$ cat src/rtl/rst_seq_if.sv
// Sequencer-side bundle: PLL lock / software request in, per-domain resets and status out.
interface rst_seq_if #(
    parameter int N_DOMAINS = 3
);
    logic                 pll_locked_i;
    logic                 sw_rst_req_i;
    logic [N_DOMAINS-1:0] rst_n_o;
    logic                 done_o;
    logic                 lock_lost_o;

    modport master (
        input  pll_locked_i,
        input  sw_rst_req_i,
        output rst_n_o,
        output done_o,
        output lock_lost_o
    );

    modport slave (
        output pll_locked_i,
        output sw_rst_req_i,
        input  rst_n_o,
        input  done_o,
        input  lock_lost_o
    );
endinterface

$ cat src/rtl/rst_seq.sv
// Reset sequencer: waits for stable PLL lock, then releases reset domains one by one
// in index order; lock loss or a software request re-asserts every domain.
//
// state     | meaning
// ----------+-------------------------------------------------------------
// WAIT_LOCK | all domains in reset, counting consecutive lock_s samples
// RELEASE   | releasing domains 0..N-1, one every STAGE_CYCLES edges
// RUN       | all domains released, outputs held
// HOLD      | software-requested hold, all domains in reset HOLD_CYCLES
module rst_seq #(
    parameter int N_DOMAINS    = 3,
    parameter int LOCK_CYCLES  = 1024,
    parameter int STAGE_CYCLES = 16,
    parameter int HOLD_CYCLES  = 8
) (
    input  logic       clk_i,
    input  logic       rst_n_i,
    rst_seq_if.master  bus
);
    localparam int CNT_MAX_A = (LOCK_CYCLES > STAGE_CYCLES) ? LOCK_CYCLES : STAGE_CYCLES;
    localparam int CNT_MAX   = (CNT_MAX_A > HOLD_CYCLES) ? CNT_MAX_A : HOLD_CYCLES;
    localparam int CNT_W     = $clog2(CNT_MAX) + 1;
    localparam int STG_W     = $clog2(N_DOMAINS) + 1;

    typedef enum logic [1:0] {
        WAIT_LOCK = 2'd0,
        RELEASE   = 2'd1,
        RUN       = 2'd2,
        HOLD      = 2'd3
    } state_t;

    state_t               state_q, state_d;
    logic [CNT_W-1:0]     cnt_q, cnt_d;
    logic [STG_W-1:0]     stg_q, stg_d;
    logic [N_DOMAINS-1:0] rst_q, rst_d;
    logic                 done_q, done_d;
    logic                 lost_q, lost_d;
    logic [1:0]           sync_q;
    logic                 lock_s;

    always_ff @(posedge clk_i or negedge rst_n_i) begin
        if (!rst_n_i) begin
            sync_q <= 2'b00;
        end else begin
            sync_q <= {sync_q[0], bus.pll_locked_i};
        end
    end

    assign lock_s = sync_q[1];

    always_ff @(posedge clk_i or negedge rst_n_i) begin
        if (!rst_n_i) begin
            state_q <= WAIT_LOCK;
            cnt_q   <= '0;
            stg_q   <= '0;
            rst_q   <= '0;
            done_q  <= 1'b0;
            lost_q  <= 1'b0;
        end else begin
            state_q <= state_d;
            cnt_q   <= cnt_d;
            stg_q   <= stg_d;
            rst_q   <= rst_d;
            done_q  <= done_d;
            lost_q  <= lost_d;
        end
    end

    always_comb begin
        state_d = state_q;
        cnt_d   = cnt_q;
        stg_d   = stg_q;
        rst_d   = rst_q;
        done_d  = done_q;
        lost_d  = 1'b0;

        case (state_q)
            WAIT_LOCK: begin
                if (bus.sw_rst_req_i) begin
                    state_d = HOLD;
                    cnt_d   = '0;
                    rst_d   = '0;
                    done_d  = 1'b0;
                end else if (!lock_s) begin
                    cnt_d = '0;
                end else if (cnt_q == CNT_W'(LOCK_CYCLES - 1)) begin
                    state_d = RELEASE;
                    cnt_d   = '0;
                    stg_d   = '0;
                end else begin
                    cnt_d = cnt_q + CNT_W'(1);
                end
            end

            RELEASE: begin
                // Software request outranks lock loss, so no lock_lost pulse in that case.
                if (bus.sw_rst_req_i) begin
                    state_d = HOLD;
                    cnt_d   = '0;
                    rst_d   = '0;
                    done_d  = 1'b0;
                end else if (!lock_s) begin
                    state_d = WAIT_LOCK;
                    cnt_d   = '0;
                    rst_d   = '0;
                    done_d  = 1'b0;
                    lost_d  = 1'b1;
                end else if (cnt_q == CNT_W'(STAGE_CYCLES - 1)) begin
                    cnt_d = '0;
                    stg_d = stg_q + STG_W'(1);
                    for (int i = 0; i < N_DOMAINS; i++) begin
                        if (stg_q == STG_W'(i)) rst_d[i] = 1'b1;
                    end
                    if (stg_q == STG_W'(N_DOMAINS - 1)) begin
                        state_d = RUN;
                        done_d  = 1'b1;
                    end
                end else begin
                    cnt_d = cnt_q + CNT_W'(1);
                end
            end

            RUN: begin
                if (bus.sw_rst_req_i) begin
                    state_d = HOLD;
                    cnt_d   = '0;
                    rst_d   = '0;
                    done_d  = 1'b0;
                end else if (!lock_s) begin
                    state_d = WAIT_LOCK;
                    cnt_d   = '0;
                    rst_d   = '0;
                    done_d  = 1'b0;
                    lost_d  = 1'b1;
                end
            end

            HOLD: begin
                if (cnt_q == CNT_W'(HOLD_CYCLES - 1)) begin
                    state_d = WAIT_LOCK;
                    cnt_d   = '0;
                end else begin
                    cnt_d = cnt_q + CNT_W'(1);
                end
            end

            default: begin
                state_d = WAIT_LOCK;
                cnt_d   = '0;
                stg_d   = '0;
                rst_d   = '0;
                done_d  = 1'b0;
            end
        endcase
    end

    assign bus.rst_n_o     = rst_q;
    assign bus.done_o      = done_q;
    assign bus.lock_lost_o = lost_q;
endmodule

$ cat src/flat_wrapper.sv
// flat-port wrapper written by rule: the top's interface ports become plain ports
module rst_seq_flat 
#(
    parameter int N_DOMAINS    = 3,
    parameter int LOCK_CYCLES  = 1024,
    parameter int STAGE_CYCLES = 16,
    parameter int HOLD_CYCLES  = 8
)
  (clk_i, rst_n_i, bus_pll_locked_i, bus_sw_rst_req_i, bus_rst_n_o, bus_done_o, bus_lock_lost_o);
  rst_seq_if #(.N_DOMAINS(N_DOMAINS)) bus_i ();
  input  logic clk_i;
  input  logic rst_n_i;
  input wire logic [$bits(bus_i.pll_locked_i)-1:0] bus_pll_locked_i;
  input wire logic [$bits(bus_i.sw_rst_req_i)-1:0] bus_sw_rst_req_i;
  output wire logic [$bits(bus_i.rst_n_o)-1:0] bus_rst_n_o;
  output wire logic [$bits(bus_i.done_o)-1:0] bus_done_o;
  output wire logic [$bits(bus_i.lock_lost_o)-1:0] bus_lock_lost_o;
  assign bus_i.pll_locked_i = bus_pll_locked_i;
  assign bus_i.sw_rst_req_i = bus_sw_rst_req_i;
  assign bus_rst_n_o = bus_i.rst_n_o;
  assign bus_done_o = bus_i.done_o;
  assign bus_lock_lost_o = bus_i.lock_lost_o;
  rst_seq #(.N_DOMAINS(N_DOMAINS), .LOCK_CYCLES(LOCK_CYCLES), .STAGE_CYCLES(STAGE_CYCLES), .HOLD_CYCLES(HOLD_CYCLES)) u_core (.clk_i(clk_i), .rst_n_i(rst_n_i), .bus(bus_i));
endmodule
$ cat config.mk
export PLATFORM = asap7
export DESIGN_NAME = rst_seq_flat
export DESIGN_NICKNAME = d
export VERILOG_FILES = /design/src/rtl/rst_seq_if.sv /design/src/rtl/rst_seq.sv /design/src/flat_wrapper.sv
export SDC_FILE = /design/constraint.sdc
export NUM_CORES = 1
export LEC_CHECK = 0
export BUFFER_PORTS_ARGS = -buffer_cell BUFx4_ASAP7_75t_R
export CORE_ASPECT_RATIO = 1.5
export CORE_MARGIN = 1
export CORE_UTILIZATION = 45
export CORNER = WC
export DETAILED_ROUTE_END_ITERATION = 10
export SYNTH_ARGS = -nofsm -noshare
export SYNTH_HDL_FRONTEND = slang
export SYNTH_SLANG_ARGS = --single-unit
$ cat constraint.sdc
# times in ps, capacitances in fF
create_clock -name clk_i -period 1260 [get_ports clk_i]
set_input_delay 63 -clock clk_i [delete_from_list [all_inputs] [get_ports clk_i]]
set_output_delay 63 -clock clk_i [all_outputs]
set_load 1 [all_outputs]
==> results.yml, run 1 <==
run_status:
  outcome: "completed"
cts:
  clkTransAtPathRegs_ps: 55
  cts_sinks: 22
  cts_setup_buffers: 0
  cts_tree: "done"
  htreeDepth: 1
  cts_root_buffer: "BUFx2"
  clk_latency_ps: 70
  numCtsBuffers: 3
  clk_path_buf_depth: 2
sta:
  worst_slack_ps: 714
  rsz0062_at_grt: "false"
  maxSlewHeadroom_pct: 45.7
  worst_slew_pin_slew_ps: 174
  max_freq_ghz: 1.83
  hold_viol_final: 0
  fin_crit_sh_pct: 43.3
  setup_viol: 0
  final_max_slew_viol_count: 0
  skew_ps: 6.46
  holdWs_ps: 15.8
  finalSetupTns_ps: 0
  finalCriticalPeriod_ps: 546
global_routing:
  use_m2_pct: 10.9
  gr-usage-m4_pct: 0.894
  grt_pass1_vias: 1467
  grt_usage_pct: 6.07
  grt_max_degree: 23
  gr-max-usage-layer: "M3"
  grt_pass1_wl_um: 628
  grt.overflow.total: 0
  grt.m3_usage_pct: 15.1
die:
  start_util_pct: 46.4
  die_x_um: 7.54
  core_area_um2: 44.6
  rows: 30
  io_pins: 9
  die_area_um2: 77.7
  die_y_um: 10.3
synthesis:
  synth-seq-cells: 22
  ys.flop_type: "DFFASRHQNx1"
  yosysTopAreaCellShare_pct: 40.3
  synthArstFlopShare_pct: 100
  yosysSeqAreaShare_pct: 40.3
  syn_inst: 151
  synth_warnings: 1
  syn_area_um2: 20.7
  synth.distinct_cells: 31
  synth.area.top_cells: "DFFASRHQNx1 (40%), NOR2x1 (4.7%), AND2x2 (4.2%)"
  syn_area_per_cell_um2: 0.137
  synth_top_area_cell: "DFFASRHQNx1"
critical_path:
  end_kind: "register"
  cp_max_fo: 10
  critical_path_arrival_ps: 614
  r2r_start: "u_core.cnt_q[0]"
  worstSetupPathType: "reg2reg"
  worstPathRequired_ps: 1328
  crit_path_start: "u_core.cnt_q[0]"
  cp-start-kind: "register"
cells_and_area:
  nets: 183
  layout.area.seq_um2: 8.34
  final_cell_mix: "DFFASRHQNx1 (22), TIEHIx1 (22), INVx1 (18), NOR2x1 (11), AND2x2 (10)"
  drive_gt1_share_pct: 24.9
  multi_input_area_um2: 10.8
  stdcell_count: 237
  antenna_cells: 0
  area_growth_pct: 15.4
  n_fill_cell: 245
power_and_ir_drop:
  ir_drop_v: 0.00127
  p_total_mw: 0.0583
  powerDensity_nw_per_um2: 2440
  p_leak_nw: 228
route:
  m2_length_um: 126
  wl_m3_um: 227
  drcViolationCount: 0
  drt_pass1_iterations: 2
  vias_per_cell: 6.15
  drt_iter0_drc: 31
  dr_wl_m4_um: 17
  routedWlPerCell_um: 1.60
  num_vias: 1457
  antenna_left: 0
  totalWireLength_um: 380
placement:
  place_congestion: 0.496
  io_buffers: 8
  dp_hpwl_um: 298
  place_ws_ps: 726
  dp.cells: 232
min_path:
  hp-class: "in2async"
run:
  maxCapViolations: 0
[per-stage QoR]
stage          utilization, %  area [um2]
6_report                 53.5        23.9
5_1_grt                  53.5        23.9
4_1_cts                  53.5        23.9
3_5_place_dp             52.7        23.5
3_3_place_gp             52.7        23.5
2_1_floorplan               -        21.6
[critical path: stages, from the launching register on]
cell and delay (ps):
DFFASRHQNx1 136, OR4x1 111, OR4x1 85, OA221x2 72
OR3x1 70, OA211x2 67
[worst paths after layout]
path	endpoint	slack, ps	cells past startpoint
hold reg to reg	u_core.sync_q[1]	67	1
hold / removal	u_core.bus.lock_lost_o	16	2
setup reg to reg	u_core.cnt_q[5]	714	5
min in group clk_i	u_core.sync_q[0]	20	2
setup / recovery	u_core.cnt_q[5]	714	5
max in group asynchronous	u_core.cnt_q[5]	1213	2
[routing by layer]
| metal | part of all wire, % | vias to the layer above |
|---|---|---|
| M3 | 60 | 56 |
| M7 | 0 | - |
| M6 | 0 | 0 |
| M4 | 4.5 | 10 |
| M5 | 2.4 | 0 |
| M2 | 33 | 823 |
| M1 | - | 568 |
[flip-flops by register name, summed over array words and instances (netlist names)]
signal,cells
u_core.cnt_q,11
u_core.stg_q,3
u_core.bus.rst_n_o,2
u_core.state_q,2
u_core.sync_q,2
u_core.bus.done_o,1
u_core.bus.lock_lost_o,1
[cell usage after synthesis (all sizes together) (3+ instances only)]
cell and n:
BUF 8, OA211 5, OR3 8, AND3 6
AND2 10, OR2 5, INV 18, OA21 6
NOR2 11, AO21 7, OR5 4, AND5 4
OR4 5, AND4 3, NAND2 8, DFFASRHQN 22
[repair_timing]
item	CTS	global route
setup endpoints to repair	0	0
hold buffers	2	0
hold endpoints to repair	23	0
resized for setup	0	0
[final cells by class]
| cell class | count | area share, % |
|---|---|---|
| flip-flops and latches | 22 | 34.9 |
| well taps | 60 | 7.33 |
| multi-input cells | 102 | 45.4 |
| inverters | 18 | 3.30 |
| tie cells | 22 | 4.03 |
| clock buffers | 3 | 0.916 |
| repair buffers | 10 | 4.03 |
[cell families (layout without fill, tap and decap cells)]
kind of cell    Yosys count  count (layout)  synth area share, %
flops                    22              22                 40.3
simple gates             66              66                 30.3
buf+inv                  26              31                 7.05
other cells               1              22                0.211
compound gates           34              34                 20.6
xor+xnor                  2               2                 1.55
[power by group]
part | internal, mW | switching, mW | leakage [nW]
Sequential | 0.0168 | 0.00595 | 44.6
Combinational | 0.0139 | 0.0149 | 181
Clock | 0.00193 | 0.00465 | 2.83
Note: power is estimated with default switching activity, not from simulation.
==> run 2: changes to the inputs <==
- PLACE_DENSITY: unset -> 0.66
- clock period: 1260 -> 462 ps (I/O delays scaled with it)
==> run 2 against run 1 <==
Effect of this change: register-to-register slack got worse by 710 ps; sequential cell count did not move; clock-buffer cell count did not move; worst setup slack got worse by 710 ps; die area did not move.
==> results.yml, run 2 (synthesis gave the netlist of run 1 again) <==
global_routing:
  grt_pass1_wl_um: 642
  grt_pass1_vias: 1471
  grt_max_degree: 23
  grt.overflow.total: 0
  grt_usage_pct: 6.17
critical_path:
  cp-start-kind: "register"
  crit_path_frequent_cell: "OR4x1"
  worstSetupPathType: "reg2reg"
  end_kind: "register"
  critical_path_arrival_ps: 526
  slowest_stage: "DFFASRHQNx1"
  crit_family: "simple AND/OR/NAND/NOR gates"
  cp_cell_sequence: "OR4x1, BUFx3, OR4x1, AND4x1, OR3x1, OA211x2"
  crit_buf_inv: 1
  cp_max_fo: 7
  cpPeakStageDelay_ps: 106
  worstPathRequired_ps: 527
sta:
  worst_slew_pin_slew_ps: 144
  max_freq_ghz: 2.17
  skew_ps: 8.15
  hold_viol_final: 0
  setup_viol: 0
  finalCriticalPeriod_ps: 461
  final_max_slew_viol_count: 0
  rsz0062_at_grt: "true"
  fin_crit_sh_pct: 99.7
  maxSlewHeadroom_pct: 55.0
  worst_slack_ps: 1.20
min_path:
  hp-class: "in2reg"
cells_and_area:
  final_cell_mix: "BUFx2 (25), DFFASRHQNx1 (22), TIEHIx1 (22), INVx1 (18), NOR2x1 (11)"
  antenna_cells: 0
  largest_reg_flops: 11
  regMostFlops: "u_core.cnt_q"
  nets: 207
  n_fill_cell: 240
  drive_gt1_share_pct: 33.8
  mostFrequentLayoutCell: "BUFx2"
  area_growth_pct: 24.1
  reg_top3: "u_core.cnt_q (11), u_core.stg_q (3)"
cts:
  cts_sinks: 22
  cts_tree: "done"
  htreeDepth: 1
  clk_latency_ps: 70
  clkTransAtPathRegs_ps: 58
  clk_path_buf_depth: 2
  cts_root_buffer: "BUFx2"
  numCtsBuffers: 3
power_and_ir_drop:
  p_total_mw: 0.168
  ir_drop_v: 0.00320
  switching_share_pct: 42.4
  p_clk_share_pct: 10.6
  netSwitchingPower_mw: 0.0711
  internal_power_mw: 0.0963
  powerDensity_nw_per_um2: 6530
  seq_power_share_pct: 33.0
  p_leak_nw: 263
  p_comb_share_pct: 56.4
die:
  start_util_pct: 46.4
  io_pins: 9
  rows: 30
  die_area_um2: 77.7
  die_x_um: 7.54
  core_area_um2: 44.6
  die_y_um: 10.3
route:
  drcViolationCount: 0
  drt_iter0_drc: 25
  totalWireLength_um: 381
  routedWlPerCell_um: 1.46
  drt_pass1_iterations: 3
  num_vias: 1527
  vias_per_cell: 5.85
  antenna_left: 0
placement:
  place_congestion: 0.499
  io_buffers: 8
  place_ws_ps: 5.69
  dp_hpwl_um: 302
run:
  maxCapViolations: 0
run_status:
  outcome: "completed"
-- run 2: cell types whose count changed in the layout (fill, tap and decap cells not counted) --
cell and delta:
BUFx2 +20, BUFx3 +4
-- run 2: layer usage --
layer  global-route usage [%]  wire, um  vias up
M1                          -         -      616
M2                       12.4       135      857
M3                       14.4       224       47
M4                      0.999        15        7
M5                       1.56         6        0
M6                          0         0        0
M7                          0         0        -
-- run 2: worst reg2reg max path, stage by stage, from the launching register on --
cell	delay, ps
DFFASRHQNx1	106
OR4x1	84
BUFx3	43
OR4x1	55
AND4x1	32
OR3x1	66
OA211x2	70
-- run 2: path summary, 6_finish.rpt --
path / cells after the start / start / to / slack [ps]
min: 3 / bus_sw_rst_req_i / u_core.state_q[0] / 0.9
max in group asynchronous: 3 / rst_n_i / u_core.cnt_q[3] / 402
min in group asynchronous: 3 / rst_n_i / u_core.stg_q[0] / 19
max: 6 / u_core.cnt_q[0] / u_core.cnt_q[5] / 1
max reg2reg: 6 / u_core.cnt_q[0] / u_core.cnt_q[5] / 1
min reg2reg: 1 / u_core.sync_q[0] / u_core.sync_q[1] / 67
-- run 2: metrics by stage --
step	utilization (%)	cell area, um2	hold slack (ps)	TNS, ps	std cells
after floorplan	-	21.6	-5.15	-146	172
after global placement	55.7	24.8	41.7	0	250
after detailed placement	55.7	24.8	41.7	0	250
after CTS	57.2	25.5	0.539	0	259
after global routing	57.5	25.7	4.77	-3.61	261
final	57.5	25.7	0.886	0	261
-- run 2: power groups by stage --
stage / logic [mW] / registers, mW / clock network, mW
after global routing: 0.0995 / 0.0563 / 0.0193
after global placement: 0.0909 / 0.0561 / 0
after detailed placement: 0.0918 / 0.0565 / 0
final: 0.0945 / 0.0553 / 0.0178
after floorplan: 0.0718 / 0.0558 / 0
after CTS: 0.0943 / 0.0553 / 0.0182
-- run 2: layout make-up --
cell class | instances | area [um2] | share of cell area (%)
Timing Repair Buffer | 34 | 2.77 | 10.8
Inverter | 18 | 0.787 | 3.07
Tap cell | 60 | 1.75 | 6.81
Clock buffer | 3 | 0.219 | 0.852
Multi-Input combinational cell | 102 | 10.8 | 42.2
Sequential cell | 22 | 8.34 | 32.5
Tie cell | 22 | 0.962 | 3.75
-- run 2: what timing repair did --
item	CTS	global route
endpoints found under the setup margin	1	2
hold buffers	4	0
hold endpoints to repair	23	0
resized for setup	0	1
pin swaps	1	6
setup buffers	2	2
==> run 3: changes to the inputs <==
- ABC_AREA: unset -> 1
- BUFFER_PORTS_ARGS: -buffer_cell BUFx4_ASAP7_75t_R -> -buffer_cell BUFx2_ASAP7_75t_R
- SKIP_LAST_GASP: unset -> 1
==> run 3 against run 2 <==
Effect of this change: final area is 2.9% higher; non-clock buffer count is 15 lower; hold slack better by 5.7 ps; routed wire length is 6.0% lower; clock-buffer cell count stayed put; register-to-register slack better by 25 ps; critical endpoint is now u_core.cnt_q[8]; largest cell class unchanged.
==> results.yml, run 3 <==
sta:
  worst_slew_pin_slew_ps: 149
  setup_viol: 0
  worst_slack_ps: 26.7
  maxSlewHeadroom_pct: 53.5
  finalCriticalPeriod_ps: 435
  max_freq_ghz: 2.30
  hold_viol_final: 0
  final_max_slew_viol_count: 0
  finalSetupTns_ps: 0
  rsz0062_at_grt: "false"
  fin_crit_sh_pct: 94.2
  skew_ps: 7.36
cells_and_area:
  multi_input_area_um2: 12.3
  largest_reg_flops: 11
  nets: 216
  layout.area.seq_um2: 8.34
  mostFrequentLayoutCell: "INVx1"
  antenna_cells: 0
  reg_top3: "u_core.cnt_q (11), u_core.stg_q (3)"
  final_cell_mix: "INVx1 (29), BUFx2 (22), DFFASRHQNx1 (22), TIEHIx1 (22), NOR2x1 (21)"
  fin_area_um2: 26.4
  n_fill_cell: 278
  regMostFlops: "u_core.cnt_q"
  area_growth_pct: 18.4
  drive_gt1_share_pct: 22.9
cts:
  cts_sinks: 22
  clkTransAtPathRegs_ps: 55
  numCtsBuffers: 3
  htreeDepth: 1
  cts_root_buffer: "BUFx2"
  clk_latency_ps: 71
  cts_setup_buffers: 0
  clk_path_buf_depth: 2
  cts_tree: "done"
placement:
  place_ws_ps: 33.0
  io_buffers: 8
  dp_hpwl_um: 293
  dpl_cell_area_um2: 25.8
  place_congestion: 0.505
min_path:
  min-delay-start: "bus_sw_rst_req_i"
  hold_end: "u_core.state_q[1]"
  hp-class: "in2reg"
  hold_path_depth: 4
die:
  die_area_um2: 82.3
  start_util_pct: 47.0
  die_y_um: 10.6
  core_area_um2: 47.5
  rows: 31
  die_x_um: 7.75
  io_pins: 9
synthesis:
  yosysTopAreaCellShare_pct: 37.4
  syn_inst: 169
  syn_area_um2: 22.3
  synth.distinct_cells: 29
  synth_top_area_cell: "DFFASRHQNx1"
  yosysSeqAreaShare_pct: 37.4
  syn_area_per_cell_um2: 0.132
  synth_common_cells: "INVx1 (29), DFFASRHQNx1 (22), NOR2x1 (21)"
  synth.area.top_cells: "DFFASRHQNx1 (37%), OAI21x1 (8.9%), NOR2x1 (8.2%)"
  synth-seq-cells: 22
  ys.flop_type: "DFFASRHQNx1"
  synth_warnings: 1
  synthArstFlopShare_pct: 100
  synth_most_common_cell: "INVx1"
critical_path:
  rrSetupSlack_ps: 27
  critical_path_arrival_ps: 482
  cp-start-kind: "register"
  end_kind: "register"
  worstPathRequired_ps: 509
  reg2reg_to: "u_core.cnt_q[8]"
  worstSetupPathType: "reg2reg"
  reg2reg_depth: 8
  cp_max_fo: 4
  r2r_start: "u_core.state_q[0]"
route:
  drt_iter0_drc: 29
  routedWlPerCell_um: 1.32
  antenna_left: 0
  vias_per_cell: 5.28
  drt_pass1_iterations: 2
  drcViolationCount: 0
  totalWireLength_um: 358
  num_vias: 1437
run:
  maxCapViolations: 0
power_and_ir_drop:
  powerDensity_nw_per_um2: 6920
  p_total_mw: 0.183
  ir_drop_v: 0.00476
  p_leak_nw: 247
global_routing:
  grt_pass1_wl_um: 627
  grt_max_degree: 23
  grt.overflow.total: 0
  grt_pass1_vias: 1496
  grt_usage_pct: 5.87
run_status:
  outcome: "completed"
==> run 3: worst max path at each step <==
| stage | startpoint | endpoint | slack (ps) | cells after the start |
|---|---|---|---|---|
| 4_1_cts | u_core.state_q[0] | u_core.cnt_q[6] | 24 | 8 |
| 2_1_floorplan | u_core.cnt_q[0] | u_core.cnt_q[6] | 57 | 8 |
| 6_report | u_core.state_q[0] | u_core.cnt_q[8] | 27 | 8 |
| 3_3_place_gp | u_core.state_q[0] | u_core.cnt_q[6] | 47 | 8 |
| 3_5_place_dp | u_core.state_q[0] | u_core.cnt_q[6] | 33 | 8 |
| 5_1_grt | u_core.state_q[0] | u_core.cnt_q[5] | 5 | 7 |
==> run 3: repair_timing <==
item,CTS,global route
gates resized for setup,0,0
hold endpoints to repair,25,0
hold buffers,6,0
==> run 3: power by group <==
part / internal [mW] / leakage, nW / switching, mW
Sequential: 0.0449 / 43.9 / 0.00815
Combinational: 0.0439 / 200 / 0.0673
Clock: 0.00528 / 2.83 / 0.0130
==> run 3: routing by layer <==
layer / wire length [um] / vias up / track usage [%] / share of wire [%]
M2: 113 / 792 / 10.6 / 32
M6: 0 / 0 / 0 / 0
M7: 0 / - / 0 / 0
M1: - / 597 / - / -
M3: 219 / 40 / 14.3 / 61
M4: 16 / 8 / 1.07 / 4.5
M5: 9 / 0 / 1.97 / 2.5
==> run 3: cell type report <==
cell class / count / area share (%)
multi-input combinational: 113 / 46.5
timing repair buffer: 19 / 5.24
sequential: 22 / 31.6
inverter: 31 / 5.41
tap: 62 / 6.84
tie: 22 / 3.64
clock buffer: 3 / 0.828
==> run 3: through the flow <==
| step | hold slack, ps | std cells | utilization, % |
|---|---|---|---|
| after floorplan | -5.15 | 190 | - |
| after global placement | 29.9 | 263 | 54.3 |
| after detailed placement | 30.0 | 263 | 54.3 |
| after CTS | 3.21 | 272 | 55.7 |
| after global routing | 1.06 | 272 | 55.7 |
| final | 6.61 | 272 | 55.7 |
==> run 3: logic make-up (layout without fill, tap and decap cells) <==
group | count (synthesis) | in the layout | share of synthesized area, %
and+or+nand+nor | 70 | 70 | 33.3
AOI/OAI and AO/OA | 40 | 40 | 19.5
buffers and inverters | 33 | 53 | 7.39
DFF | 22 | 22 | 37.4
xor gates and xnor gates | 3 | 3 | 2.16
other | 1 | 22 | 0.196
==> run 3: worst max-delay path, stage by stage (launching register included) <==
cell,delay [ps]
DFFASRHQNx1,128
INVx3,30
NAND2x1,30
NOR2x1,43
OAI21x1,49
NAND2x2,52
NOR2x2,28
AND2x4,37
NOR2x2,14
